==> config.mk <==
export PLATFORM = ihp-sg13g2
export DESIGN_NAME = shift_exec_seq
export DESIGN_NICKNAME = d
export VERILOG_FILES = /design/src/rtl/shift_exec_seq.sv
export SDC_FILE = /design/constraint.sdc
export NUM_CORES = 1
export LEC_CHECK = 0
export BUFFER_PORTS_ARGS = -buffer_cell sg13g2_buf_2
export CAP_MARGIN = 20
export CORE_MARGIN = 17
export CORE_UTILIZATION = 36
export DETAILED_ROUTE_END_ITERATION = 8
export GPL_ROUTABILITY_DRIVEN = 0
export PLACE_DENSITY = 0.51
export RECOVER_POWER = 100
export SYNTH_ARGS = -nofsm -noshare
export SYNTH_HDL_FRONTEND = slang
export SYNTH_SLANG_ARGS = --single-unit
==> constraint.sdc <==
create_clock -name clk -period 1.37 [get_ports clk]
set_input_delay 0.274 -clock clk [delete_from_list [all_inputs] [get_ports clk]]
set_output_delay 0.274 -clock clk [all_outputs]
set_load 0.02 [all_outputs]
==> src/rtl/shift_exec_seq.sv <==
// Iterative shifter (SLL/SRL/SRA/PASS), one bit per clock, result held until writeback takes it.
// Latency: accept in cycle 0 -> out_valid in cycle k+1, k = min(shamt, DATA_W), 0 for PASS.
// Backpressure: result held while out_ready is low; in_ready is low from accept until the cycle after the handshake.
module shift_exec_seq #(
    parameter int DATA_W  = 16,
    parameter int SHAMT_W = 5
) (
    input  logic               clk,
    input  logic               rst_n,
    input  logic               flush,
    input  logic               in_valid,
    output logic               in_ready,
    input  logic [1:0]         op,
    input  logic [DATA_W-1:0]  hyrja,
    input  logic [SHAMT_W-1:0] shamt,
    output logic               out_valid,
    input  logic               out_ready,
    output logic [DATA_W-1:0]  dalja,
    output logic               busy
);

    localparam logic [1:0] OP_SLL  = 2'b00;
    localparam logic [1:0] OP_SRL  = 2'b01;
    localparam logic [1:0] OP_SRA  = 2'b10;
    localparam logic [1:0] OP_PASS = 2'b11;

    // Amounts at or above the operand width behave exactly like a full-width shift.
    localparam logic [SHAMT_W-1:0] SHAMT_SAT = SHAMT_W'(DATA_W);

    typedef enum logic [1:0] {
        IDLE  = 2'b00,
        SHIFT = 2'b01,
        DONE  = 2'b10
    } state_t;

    state_t             state;
    logic [DATA_W-1:0]  work;
    logic [SHAMT_W-1:0] cnt;
    logic [1:0]         op_q;
    logic [DATA_W-1:0]  work_sh;
    logic [SHAMT_W-1:0] k;

    // Gating with rst_n keeps decode from seeing ready while reset is held.
    assign in_ready = (state == IDLE) & rst_n;

    // Effective iteration count for the op being offered by decode.
    always_comb begin
        k = '0;
        if (op != OP_PASS) begin
            k = (shamt >= SHAMT_SAT) ? SHAMT_SAT : shamt;
        end
    end

    // One-bit step of the latched op; SRA replicates the sign bit to stay bit-exact with the combinational SRA.
    always_comb begin
        work_sh = work;
        case (op_q)
            OP_SLL:  work_sh = {work[DATA_W-2:0], 1'b0};
            OP_SRL:  work_sh = {1'b0, work[DATA_W-1:1]};
            OP_SRA:  work_sh = {work[DATA_W-1], work[DATA_W-1:1]};
            default: work_sh = work;
        endcase
    end

    // Control FSM with registered outputs; reset beats flush, flush beats every handshake.
    always_ff @(posedge clk) begin
        if (!rst_n) begin
            state     <= IDLE;
            work      <= '0;
            cnt       <= '0;
            op_q      <= OP_PASS;
            dalja     <= '0;
            out_valid <= 1'b0;
            busy      <= 1'b0;
        end else if (flush) begin
            state     <= IDLE;
            cnt       <= '0;
            dalja     <= '0;
            out_valid <= 1'b0;
            busy      <= 1'b0;
        end else begin
            case (state)
                IDLE: begin
                    if (in_valid) begin
                        work <= hyrja;
                        op_q <= op;
                        busy <= 1'b1;
                        if (k == '0) begin
                            state     <= DONE;
                            dalja     <= hyrja;
                            out_valid <= 1'b1;
                        end else begin
                            state <= SHIFT;
                            cnt   <= k;
                        end
                    end
                end
                SHIFT: begin
                    work <= work_sh;
                    cnt  <= cnt - 1'b1;
                    if (cnt == SHAMT_W'(1)) begin
                        state     <= DONE;
                        dalja     <= work_sh;
                        out_valid <= 1'b1;
                    end
                end
                DONE: begin
                    // dalja keeps its value after the handshake; only the valid drops.
                    if (out_ready) begin
                        state     <= IDLE;
                        out_valid <= 1'b0;
                        busy      <= 1'b0;
                    end
                end
                default: begin
                    state     <= IDLE;
                    out_valid <= 1'b0;
                    busy      <= 1'b0;
                end
            endcase
        end
    end

endmodule

==> results of run 1 <==
[flip-flops by register name, indices dropped and copies added (netlist names)]
| name | flops |
|---|---|
| work | 16 |
| dalja | 16 |
| out_valid | 1 |
| cnt | 5 |
| busy | 1 |
| state | 2 |
| op_q | 2 |
[layout make-up]
class	count	area (sq um)
inverter	7	38.1
multi-input combinational	235	2220
tie	43	312
clock buffer	9	131
clock inverter	5	27.2
sequential	43	2110
timing repair buffer	78	640
fill	817	6890
[stage by stage]
step	utilization	hold slack [ns]
detailed placement	0.435	0.277
CTS	0.448	0.254
finish	0.443	0.265
floorplan	-	0.284
global route	0.443	0.259
global placement	0.435	0.273
[final timing paths]
kind                 start  endpoint  slack, ns
hold reg to reg   dalja[9]  dalja[9]       0.28
setup reg to reg  state[0]  dalja[1]       0.15
setup / recovery  state[0]  dalja[1]       0.15
hold / removal       op[0]   op_q[0]       0.26
[critical path: stages, from the launching register on]
cell and delay (ns):
dfrbpq_1 0.22, nor4_1 0.21, and4_1 0.23, nor3_1 0.05
or2_1 0.17, buf_4 0.12, o21ai_1 0.08
[layer usage]
layer   vias to the layer above  global-route usage  share of wire
Metal4                        0                   0         0.0096
Metal1                     1269                   -              -
Metal5                        -                   0              0
Metal3                       19              0.0977           0.45
Metal2                      969               0.150           0.54
[cells in the mapped netlist, drive strengths merged]
cell type / instances
a21o: 5
a21oi: 18
a221oi: 8
a22oi: 9
and2: 6
and3: 1
and4: 2
buf: 18
dfrbpq: 43
inv: 7
mux2: 11
nand2: 45
nand2b: 20
nand3: 19
nand3b: 1
nor2: 33
nor2b: 5
nor3: 5
nor4: 3
o21ai: 38
or2: 4
tiehi: 1
xnor2: 1
xor2: 1
[cells by family after synthesis]
| kind of cell | synth area share |
|---|---|
| simple gates | 0.267 |
| compound gates | 0.170 |
| flops | 0.457 |
| buf+inv | 0.0551 |
| mux | 0.0433 |
| xor+xnor | 0.00629 |
| other cells | 0.00157 |
[placed cells by master (no fill, tap or decap), drive strengths merged]
cell type	instances
buf	87
nand2	45
dfrbpq	43
tiehi	43
o21ai	38
nor2	33
nand2b	20
nand3	19
a21oi	18
inv	12
mux2	11
a22oi	9
a221oi	8
and2	6
nor3	5
a21o	5
nor2b	5
or2	4
nor4	3
and4	2
xor2	1
and3	1
xnor2	1
nand3b	1
[power by group through the flow]
| stage | clock [mW] | sequential [mW] | combinational [mW] |
|---|---|---|---|
| after floorplan | 0 | 1.79 | 0.215 |
| after global placement | 0 | 1.80 | 0.308 |
| after detailed placement | 0 | 1.80 | 0.309 |
| after CTS | 0.573 | 1.78 | 0.311 |
| after global routing | 0.615 | 1.78 | 0.344 |
| final | 0.545 | 1.78 | 0.304 |
==> results.md, run 1 <==
* Sequential Power Share at 0.677
* TAP cells at 0
* Initial antenna violation count at 0
* Metal4 WL at 89 microns
* First DRT Iteration DRCs at 173
* Die H at 147 microns
* Fraction of final layout cells sized beyond drive strength 1 at 0.112
* Initial core utilization at 0.373
* Data arrival time of the critical path at 1.31 ns
* Yosys top cell by area: dfrbpq_1
* Number of distinct library cell variants in the gate-level netlist after synthesis at 31
* Total grt overflow at 0
* Dominant cells by area after synthesis: dfrbpq_1, o21ai_1, nand2_1
* Number of rows created at floorplan at 29
* Hold crit path type: input pin to register
* Leakage at 439 nW
* R2R depth at 6
* Max frequency at 823 MHz
* DRC violation count after routing at 0
* Pins over their fanout limit at 0
* Port bufs at 46
* Mean cell area of the mapped netlist at 15.2 sq um
* Total power consumption of the routed design at 2.63 mW
* Number of buffers on the longest clock path at 2
* Class of the most critical setup path: register to register
* Horiz. Die Dim at 147 microns
* Source-to-sink clock delay at the later pin of the worst-skew pair at 0.23 ns
* Count of clock tree sinks at 43
* HPWL after detailed placement at 7410 microns
* Transition time at the pin with the least slew margin at 0.279 ns
* Final worst-path setup slack at 0.155 ns
* Final Setup Violations at 0
* Internal power at 2.13 mW
* Number of global-route vias before repair at 2,453
* IR Drop Worst-Case VDD at 5.60 mV
* Post-synthesis cell count at 304
* Maximum fanout count along the critical path at 6
* Max H-tree Level at 3
* Share of total power in combinational logic at 0.116
* Antenna Cells at 0
* Data required time of the worst path at 1.47 ns
* CTS clk-pin slew, worst paths at 0.05 ns
* Share of synthesized area occupied by flip-flops and latches at 0.457
* Total Metal3 wirelength after detailed routing at 4150 microns
* Post-CTS Setup Repair Bufs at 0
* Detailed-routing wirelength on Metal2 at 4990 microns
* Hold Buf Count CTS at 0
* Count of warnings emitted by yosys at 1
* Part of the total power dissipated in the clock network at 0.207
* Routed len/inst at 22.0 microns
* Non-filler cells in the finished layout at 420
* Number of placed cells counting well taps at 406
* P&R area growth vs syn at 18.7%
* Post-place instance area at 5380 sq um
* Share of the cycle needed by the critical path after routing at 0.887
* RSZ-0062 raised after global routing: no
* Wire length of the first global-routing pass at 14,800 microns
* Core region area at 12,400 sq um
* Mapped cell area at 4610 sq um
* Area share of the leading cell type in the synthesized netlist at 0.457
* Post-synthesis register bit count at 43
* Post-route standard cell area excluding fillers at 5480 sq um
* Number of pins with negative max-slew slack in the final report at 0
* TritonCTS buffer count at 9
* Crit end category: register
* Total negative setup slack at 0 ns
* Detailed Route WL at 9230 microns
* CTS tree: built
* Overall routing resource usage at 0.0606
* Pre-antenna DRT Iters at 4
* Clock skew at 0.00657 ns
* Switching Fraction at 0.189
* Net switching power at 498 uW
* Pin count of the biggest net entering global routing at 9
* Nets at 445
* Number of top-level pins at 47
* Total via count after detailed routing at 2,257
* Power Dens Cells at 480 nW/um^2
* Pre-CTS WS at 0.0859 ns
* Kind of start point of the critical path: register
* Overall die area at 21,700 sq um
* Final critical delay including setup and external delays at 1.22 ns
* Relative max-transition margin at 0.889
* Hold Violations, Final at 0
* DR vias/cell at 5.37
* Number of nets with antenna violations after detailed routing at 0
* Hold Path Stages at 3
* CTS Root Cell: buf_4
* Number of max-capacitance violations reported at 0
* Outcome: finished clean
* Number of gates resized after cts at 0
No activity file was read; power rests on OpenSTA's default activity.
==> inputs of run 2 (changes only) <==
Settings changed: SETUP_SLACK_MARGIN set to 0.2.
==> run 2 against run 1 <==
Against the previous run:
- utilization rose by 1.1 points
- sequential power barely moved
- clock-buffer cell count did not move
- global-route usage barely moved
- cell area rose by 2.4%
- critical path type unchanged
- critical endpoint is now dalja[5]
- highest routed layer unchanged
==> results.md, run 2 (synthesized netlist as in run 1, its figures left out) <==
* DRC violation count after routing at 0
* CP Capture Point: dalja[5]
* Leakage at 434 nW
* First DRT Iteration DRCs at 190
* Overall die area at 21,700 sq um
* Sequential Power Share at 0.672
* Pin count of the biggest net entering global routing at 9
* Power Dens Cells at 472 nW/um^2
* Initial antenna violation count at 0
* Post-place instance area at 5380 sq um
* Internal power at 2.14 mW
* HPWL after detailed placement at 7410 microns
* CTS Root Cell: buf_4
* Initial core utilization at 0.373
* Reg-to-Reg End: dalja[5]
* Horiz. Die Dim at 147 microns
* Routed len/inst at 21.9 microns
* Class of the most critical setup path: register to register
* Non-filler cells in the finished layout at 426
* Switching Fraction at 0.190
* Max H-tree Level at 3
* Detailed Route WL at 9320 microns
* Maximum fanout count along the critical path at 5
* Antenna Cells at 0
* Relative max-transition margin at 0.882
* Crit end category: register
* Hold crit path type: input pin to register
* Data required time of the worst path at 1.47 ns
* Number of pins with negative max-slew slack in the final report at 0
* Port bufs at 46
* Total grt overflow at 0
* Pre-antenna DRT Iters at 4
* Final Setup Violations at 0
* Number of global-route vias before repair at 2,455
* Number of placed cells counting well taps at 406
* Total via count after detailed routing at 2,303
* Number of nets with antenna violations after detailed routing at 0
* P&R area growth vs syn at 21.5%
* Share of the cycle needed by the critical path after routing at 0.858
* TAP cells at 0
* Leading cell types in the layout, fill and taps excluded: nand2_1, buf_1, tiehi, dfrbpq_1, o21ai_1
* Largest registers: dalja (16), work (16), cnt (5)
* Crit path from: state[0]
* Fraction of final layout cells sized beyond drive strength 1 at 0.136
* R2R depth at 6
* DR vias/cell at 5.41
* Launch point of the worst reg-to-reg path: state[0]
* Number of buffers on the longest clock path at 2
* Transition time at the pin with the least slew margin at 0.295 ns
* CTS clk-pin slew, worst paths at 0.05 ns
* Max frequency at 851 MHz
* Worst hold slack at 0.269 ns
* Post-route standard cell area excluding fillers at 5610 sq um
* Nets at 451
* Final worst-path setup slack at 0.195 ns
* Hold Violations, Final at 0
* Net switching power at 504 uW
* Count of clock tree sinks at 43
* Number of rows created at floorplan at 29
* Kind of start point of the critical path: register
* Source-to-sink clock delay at the later pin of the worst-skew pair at 0.23 ns
* CTS tree: built
* Data arrival time of the critical path at 1.28 ns
* Core region area at 12,400 sq um
* Overall routing resource usage at 0.0606
* Clock skew at 0.00670 ns
* RSZ-0062 raised after global routing: yes
* Pins over their fanout limit at 0
* Wire length of the first global-routing pass at 14,900 microns
* Count of fill cells added during filler insertion at 812
* IR Drop Worst-Case VDD at 6.83 mV
* Pre-CTS WS at 0.0859 ns
* Share of total power in combinational logic at 0.121
* Outcome: finished clean
* Part of the total power dissipated in the clock network at 0.207
* Die H at 147 microns
* Total negative setup slack at 0 ns
* Number of max-capacitance violations reported at 0
* Final critical delay including setup and external delays at 1.18 ns
* Worst setup slack for register-to-register paths at 0.19 ns
* Number of top-level pins at 47
* TritonCTS buffer count at 9
[run 2: power by group through the flow]
stage | clock (mW) | sequential [mW] | combinational (mW)
after global routing | 0.615 | 1.78 | 0.360
after floorplan | 0 | 1.79 | 0.215
after detailed placement | 0 | 1.80 | 0.309
after CTS | 0.573 | 1.78 | 0.313
after global placement | 0 | 1.80 | 0.308
final | 0.548 | 1.78 | 0.320
[run 2: routing by layer]
layer   routed length, microns  track usage  share of wire
Metal5                       0            0              0
Metal4                     111            0          0.012
Metal3                    4190       0.0979           0.45
Metal2                    5020        0.151           0.54
[run 2: how the worst min path moves through the flow]
stage	from	end	slack (ns)	cells past startpoint
global route	op[0]	op_q[0]	0.26	3
CTS	out_ready	state[1]	0.25	4
global placement	dalja[1]	dalja[1]	0.27	2
finish	out_ready	state[1]	0.27	4
floorplan	work[10]	work[10]	0.28	2
detailed placement	dalja[8]	dalja[8]	0.28	2
[run 2: worst max-delay path, cell delays in order (launching register included)]
cell and delay, ns:
dfrbpq_1 0.23, nor4_1 0.17, and4_1 0.23, nor3_1 0.06, or2_2 0.17, buf_4 0.09, o21ai_1 0.10
[run 2: repair_timing]
item | 4_1_cts | 5_1_grt
hold buffers | 0 | 0
setup endpoints to repair | 19 | 34
setup buffers | 1 | 5
hold endpoints to repair | 0 | 0
resized for setup | 2 | 19
pin swaps | 2 | 4
[run 2: final cells by class]
cell class	count	area, sq um	area share
timing repair buffer	84	753	0.134
multi-input combinational	235	2240	0.399
clock buffer	9	131	0.0233
tie	43	312	0.0557
inverter	7	39.9	0.00712
clock inverter	5	27.2	0.00485
sequential	43	2110	0.376
[run 2: through the flow]
step | util | power [mW]
2_1_floorplan | - | 2.01
6_report | 0.453 | 2.65
5_1_grt | 0.453 | 2.76
3_3_place_gp | 0.435 | 2.11
3_5_place_dp | 0.435 | 2.11
4_1_cts | 0.449 | 2.66
